$ cat config.mk
export PLATFORM = ihp-sg13g2
export DESIGN_NAME = rs_credit_ctrl
export DESIGN_NICKNAME = d
export VERILOG_FILES = /design/src/rtl/rs_credit_ctrl.sv
export SDC_FILE = /design/constraint.sdc
export NUM_CORES = 1
export LEC_CHECK = 0
export BUFFER_PORTS_ARGS = -buffer_cell sg13g2_buf_2
export CAP_MARGIN = 15
export CORE_AREA = 17 17 80 83
export DETAILED_ROUTE_END_ITERATION = 6
export DIE_AREA = 0 0 97 100
export PLACE_DENSITY = 0.74
export SKIP_LAST_GASP = 1
export SLEW_MARGIN = 40
export SYNTH_ARGS = -nofsm -noshare
export SYNTH_HDL_FRONTEND = slang
export SYNTH_SLANG_ARGS = --single-unit
$ cat constraint.sdc
create_clock -name clk_i -period 2.3 [get_ports clk_i]
set_clock_uncertainty 0.05 [all_clocks]
set_input_delay 0.46 -clock clk_i [delete_from_list [all_inputs] [get_ports clk_i]]
set_output_delay 0.46 -clock clk_i [all_outputs]
set_load 0.05 [all_outputs]
$ cat src/rtl/rs_credit_ctrl.sv
// -----------------------------------------------------------------------------
// rs_credit_ctrl
//   Credit-based dispatch flow controller for the select/wakeup stage.
//   It tracks free entries in the ALU reservation station and the in-order
//   load/store reservation station. Each cycle it decides whether the current
//   dispatch group may be written into the stations and drives the stall.
//   Credits are consumed on accepted dispatch, returned on issue and restored
//   to full on a pipeline flush.
//
// Optional feature macro: RS_CREDIT_STATS_EN
//   Defined   : stall_cycles_o is a saturating 32-bit count of stall cycles.
//   Undefined : stall_cycles_o is tied to zero and no counter flops exist.
//
// Ports:
//   clk_i             in   1      clock
//   reset_i           in   1      synchronous active-high reset
//   dp_valid_i        in   1      dispatch group present this cycle
//   dp_req_alu_num_i  in   2      ALU entries requested (0..2, 3 illegal)
//   dp_req_mem_num_i  in   2      LDST entries requested (0..2, 3 illegal)
//   alu_issue_i       in   1      one ALU RS entry freed this cycle
//   mem_issue_i       in   1      one LDST RS entry freed this cycle
//   flush_i           in   1      misprediction flush, all RS entries dropped
//   dp_accept_o       out  1      dispatch group written into RS this cycle
//   stall_dp_o        out  1      dispatch must hold
//   alu_credit_o      out  CNT_W  current free ALU entries
//   mem_credit_o      out  CNT_W  current free LDST entries
//   err_o             out  1      sticky protocol error
//   stall_cycles_o    out  32     stall statistics (see macro above)
// -----------------------------------------------------------------------------
module rs_credit_ctrl #(
    parameter int ALU_ENT_NUM  = 8,
    parameter int LDST_ENT_NUM = 4,
    parameter int CNT_W        = 4
) (
    input  logic             clk_i,
    input  logic             reset_i,
    input  logic             dp_valid_i,
    input  logic [1:0]       dp_req_alu_num_i,
    input  logic [1:0]       dp_req_mem_num_i,
    input  logic             alu_issue_i,
    input  logic             mem_issue_i,
    input  logic             flush_i,
    output logic             dp_accept_o,
    output logic             stall_dp_o,
    output logic [CNT_W-1:0] alu_credit_o,
    output logic [CNT_W-1:0] mem_credit_o,
    output logic             err_o,
    output logic [31:0]      stall_cycles_o
);

    localparam logic [0:0] ST_RUN   = 1'b0;
    localparam logic [0:0] ST_DRAIN = 1'b1;

    localparam logic [CNT_W-1:0] ALU_MAX = CNT_W'(ALU_ENT_NUM);
    localparam logic [CNT_W-1:0] MEM_MAX = CNT_W'(LDST_ENT_NUM);

    logic [0:0]       state_q, state_d;
    logic [CNT_W-1:0] alu_credit_q, alu_credit_d;
    logic [CNT_W-1:0] mem_credit_q, mem_credit_d;
    logic             err_q, err_d;

    logic [CNT_W-1:0] req_alu, req_mem;
    logic             illegal, short_credit, stall, accept;
    logic             alu_ovf, mem_ovf;

    // Next credit value. Accept never consumes more than is available, so only
    // the upper bound needs guarding; an issue into a full station saturates.
    function automatic logic [CNT_W-1:0] credit_next(
        input logic [CNT_W-1:0] credit,
        input logic [CNT_W-1:0] dec,
        input logic             inc,
        input logic [CNT_W-1:0] max
    );
        logic [CNT_W:0] sum;
        sum = {1'b0, credit} - {1'b0, dec} + {{CNT_W{1'b0}}, inc};
        return (sum > {1'b0, max}) ? max : sum[CNT_W-1:0];
    endfunction

    // NOTE: every signal assigned in always_comb gets a default at the top of
    // the block so no path leaves it unassigned and no latch is inferred.
    always_comb begin
        req_alu      = CNT_W'(dp_req_alu_num_i);
        req_mem      = CNT_W'(dp_req_mem_num_i);
        illegal      = dp_valid_i & ((dp_req_alu_num_i == 2'd3) | (dp_req_mem_num_i == 2'd3));
        // Credits freed by issue this cycle are deliberately not bypassed here.
        short_credit = (req_alu > alu_credit_q) | (req_mem > mem_credit_q);
        stall        = dp_valid_i & (short_credit | illegal | (state_q == ST_DRAIN) | flush_i);
        accept       = dp_valid_i & ~stall;

        alu_ovf      = alu_issue_i & (alu_credit_q == ALU_MAX);
        mem_ovf      = mem_issue_i & (mem_credit_q == MEM_MAX);

        state_d      = state_q;
        alu_credit_d = alu_credit_q;
        mem_credit_d = mem_credit_q;
        err_d        = err_q | illegal;

        if (flush_i) begin
            // Flush wins: stations empty, in-flight issues are meaningless.
            state_d      = ST_DRAIN;
            alu_credit_d = ALU_MAX;
            mem_credit_d = MEM_MAX;
        end else begin
            state_d      = ST_RUN;
            alu_credit_d = credit_next(alu_credit_q, accept ? req_alu : '0, alu_issue_i, ALU_MAX);
            mem_credit_d = credit_next(mem_credit_q, accept ? req_mem : '0, mem_issue_i, MEM_MAX);
            err_d        = err_q | illegal | alu_ovf | mem_ovf;
        end
    end

    // NOTE: sequential state uses non-blocking assignments so every flop
    // samples pre-edge values regardless of statement order.
    always_ff @(posedge clk_i) begin
        if (reset_i) begin
            state_q      <= ST_RUN;
            alu_credit_q <= ALU_MAX;
            mem_credit_q <= MEM_MAX;
            err_q        <= 1'b0;
        end else begin
            state_q      <= state_d;
            alu_credit_q <= alu_credit_d;
            mem_credit_q <= mem_credit_d;
            err_q        <= err_d;
        end
    end

`ifdef RS_CREDIT_STATS_EN
    logic [31:0] stall_cnt_q;

    // Saturating stall counter; survives flushes, cleared only by reset.
    always_ff @(posedge clk_i) begin
        if (reset_i) begin
            stall_cnt_q <= '0;
        end else if (stall && (stall_cnt_q != '1)) begin
            stall_cnt_q <= stall_cnt_q + 32'd1;
        end
    end

    assign stall_cycles_o = stall_cnt_q;
`else
    assign stall_cycles_o = '0;
`endif

    assign dp_accept_o  = accept;
    assign stall_dp_o   = stall;
    assign alu_credit_o = alu_credit_q;
    assign mem_credit_o = mem_credit_q;
    assign err_o        = err_q;

endmodule

==> metrics.yaml <==
p_seq_share_pct: 57.6
dieArea_um2: 9700
initial_core_util_pct: 45.0
place_hpwl_um: 2920
path_class: "in -> out"
finalPower_uw: 407
relSlewSlack_pct: 89.9
worstMarginPinSlew_ps: 253
routed-wl-metal3_um: 1700
area_delta_synth_final_pct: 14.6
swShare_pct: 31.3
antenna_found_initial: 0
die_h_um: 100
clockBufferDepth: 2
fin_crit_ps: 1870
gp_congestion: 0.511
drv_fanout: 0
leakage_uw: 0.118
internal_power_uw: 280
die_x_um: 97
worst_ep_required_time_ps: 1790
startpoint_type: "input port"
cts_tree: "done"
drc: 0
drive_gt1_share_pct: 18.6
worstPathMaxFanout: 8
cts_resized: 0
synth_area_leaders: "dfrbpq_1 (29%), buf_1 (14%), a22oi_1 (4.5%)"
root_buffer: "buf_2"
placed_cells: 169
combPwrFrac_pct: 27.0
syn-cell-area_um2: 1700
hp-class: "reg -> reg"
cp.arrival_ps: 1360
cts_setup_buffers: 0
portBuffers: 20
vias_per_cell: 5.22
n_antenna_cell: 0
cap_violations: 0
cts_buffers: 3
nets: 184
p_per_area_nw_per_um2: 209
overflow: 0
ys_warn_count: 1
post-route-period-util_pct: 81.4
metal2_length_um: 1680
finalNonFillerCells: 172
tap_cells: 0
wirelength_um: 3480
num_rows: 16
grt_pass1_vias: 855
htreeDepth: 1
firstDrtPassIters: 4
postSynthAreaPerCell_um2: 12.2
insertion_delay_ps: 160
clk_pin_slew_ps: 60
cts_hold_buf: 0
wl_metal4_um: 97
grtUsageTotal_pct: 5.13
p_switching_uw: 127
synth_seq_area_share_pct: 28.9
hold_viol: 0
synth_seq_cells: 10
ant_nets: 0
clkPwrFrac_pct: 15.4
fin_setup_tns_ps: 0
finalMaxSlewViolations: 0
wl_per_cell_um: 20.2
vias: 897
synth_top_cell_area_share_pct: 28.9
cts_sinks: 10
syn_inst: 139
drt_iter0_markers: 88
synth.distinct_cells: 30
nFillCells: 241
setup-violations-final: 0
grt_max_degree: 9
ir_worst_vdd_mv: 1.23
ioPinCount: 53
fmax_mhz: 534
grt_pass1_wl_um: 5390
rsz0062_at_grt: "false"
placeableCoreArea_um2: 3770
yosysTopAreaCell: "dfrbpq_1"
status: "finished, final reports clean"
setup.worst_path.end_class: "output port"
## cells in the final DEF (no fill, tap or decap), drive strengths merged
cell and count:
nor2b 7, nand3 7, nor2 11, nand2b 5
tiehi 10, tielo 33, and2 5, dfrbpq 10
or2 2, a21oi 8, and4 1, nor4 3
or4 1, o21ai 5, inv 7, nand4 3
a22oi 7, buf 26, nand2 7, a221oi 2
nor3 3, xor2 3, a21o 3, xnor2 3
## synth_stat cells (all sizes together)
| cell type | n |
|---|---|
| a22oi | 7 |
| dfrbpq | 10 |
| a21o | 3 |
| xor2 | 3 |
| nor2b | 7 |
| nand2 | 7 |
| nor4 | 3 |
| o21ai | 5 |
| and4 | 1 |
| inv | 7 |
| nand3 | 7 |
| or2 | 2 |
| buf | 34 |
| nand2b | 5 |
| tiehi | 1 |
| a21oi | 8 |
| a221oi | 2 |
| and2 | 5 |
| nor2 | 11 |
| xnor2 | 3 |
| tielo | 1 |
| nor3 | 3 |
| or4 | 1 |
| nand4 | 3 |
## cell families (layout without fill, tap and decap cells)
family	Yosys count	after routing	share of synthesized area [%]
flip-flops	10	10	28.9
AO/OA/AOI/OAI	25	25	16.3
XOR/XNOR	6	6	5.13
other	2	43	0.855
AND/OR/NAND/NOR	55	55	30.1
buffers and inverters	41	33	18.7
## final cells by class
class	instances	area, um^2	share of cell area, %
tie	43	312	16.0
timing repair buffer	23	203	10.4
sequential	10	490	25.2
multi-input combinational	86	876	45.0
clock buffer	3	27.2	1.40
inverter	7	38.1	1.96
## flip-flops by register name, indices dropped and copies added (netlist names)
register / count
state_q: 1
err_o: 1
alu_credit_o: 4
mem_credit_o: 4
## path summary, 6_finish.rpt
check        cells past startpoint                    endpoint                        from  slack, ps
max                              6                 dp_accept_o         dp_req_mem_num_i[0]        430
min                              3            err_o$_SDFF_PP0_            err_o$_SDFF_PP0_        330
max reg2reg                      7  alu_credit_o[2]$_SDFF_PP0_  mem_credit_o[0]$_SDFF_PP0_        900
min reg2reg                      3            err_o$_SDFF_PP0_            err_o$_SDFF_PP0_        330
## power by group through the flow
| stage | clock [uW] | combinational, uW | sequential (uW) |
|---|---|---|---|
| global route | 72.3 | 118 | 234 |
| global placement | 0 | 106 | 238 |
| CTS | 66.7 | 107 | 234 |
| finish | 62.7 | 110 | 235 |
| detailed placement | 0 | 106 | 238 |
| floorplan | 0 | 95.6 | 244 |
## through the flow
| step | setup slack (ps) | util [%] | hold WS, ps | instance area (um^2) |
|---|---|---|---|---|
| detailed placement | 476 | 50.9 | 314 | 1920 |
| CTS | 449 | 51.6 | 336 | 1950 |
| global route | 387 | 51.6 | 361 | 1950 |
| finish | 429 | 51.6 | 334 | 1950 |
| global placement | 448 | 50.9 | 309 | 1920 |
| floorplan | 635 | - | 433 | 2000 |
## worst max-delay path: stages
cell and delay, ps:
buf_2 90, a22oi_1 130, nand3_1 150, a21oi_2 160
and2_1 190, buf_2 180
## per-layer routing
metal	track usage [%]	share of wire, %	up-vias
Metal3	7.60	49	30
Metal4	0	2.8	0
Metal5	0	0	-
Metal2	13.9	48	397
Metal1	-	-	470
No activity file was read; power rests on OpenSTA's default activity.
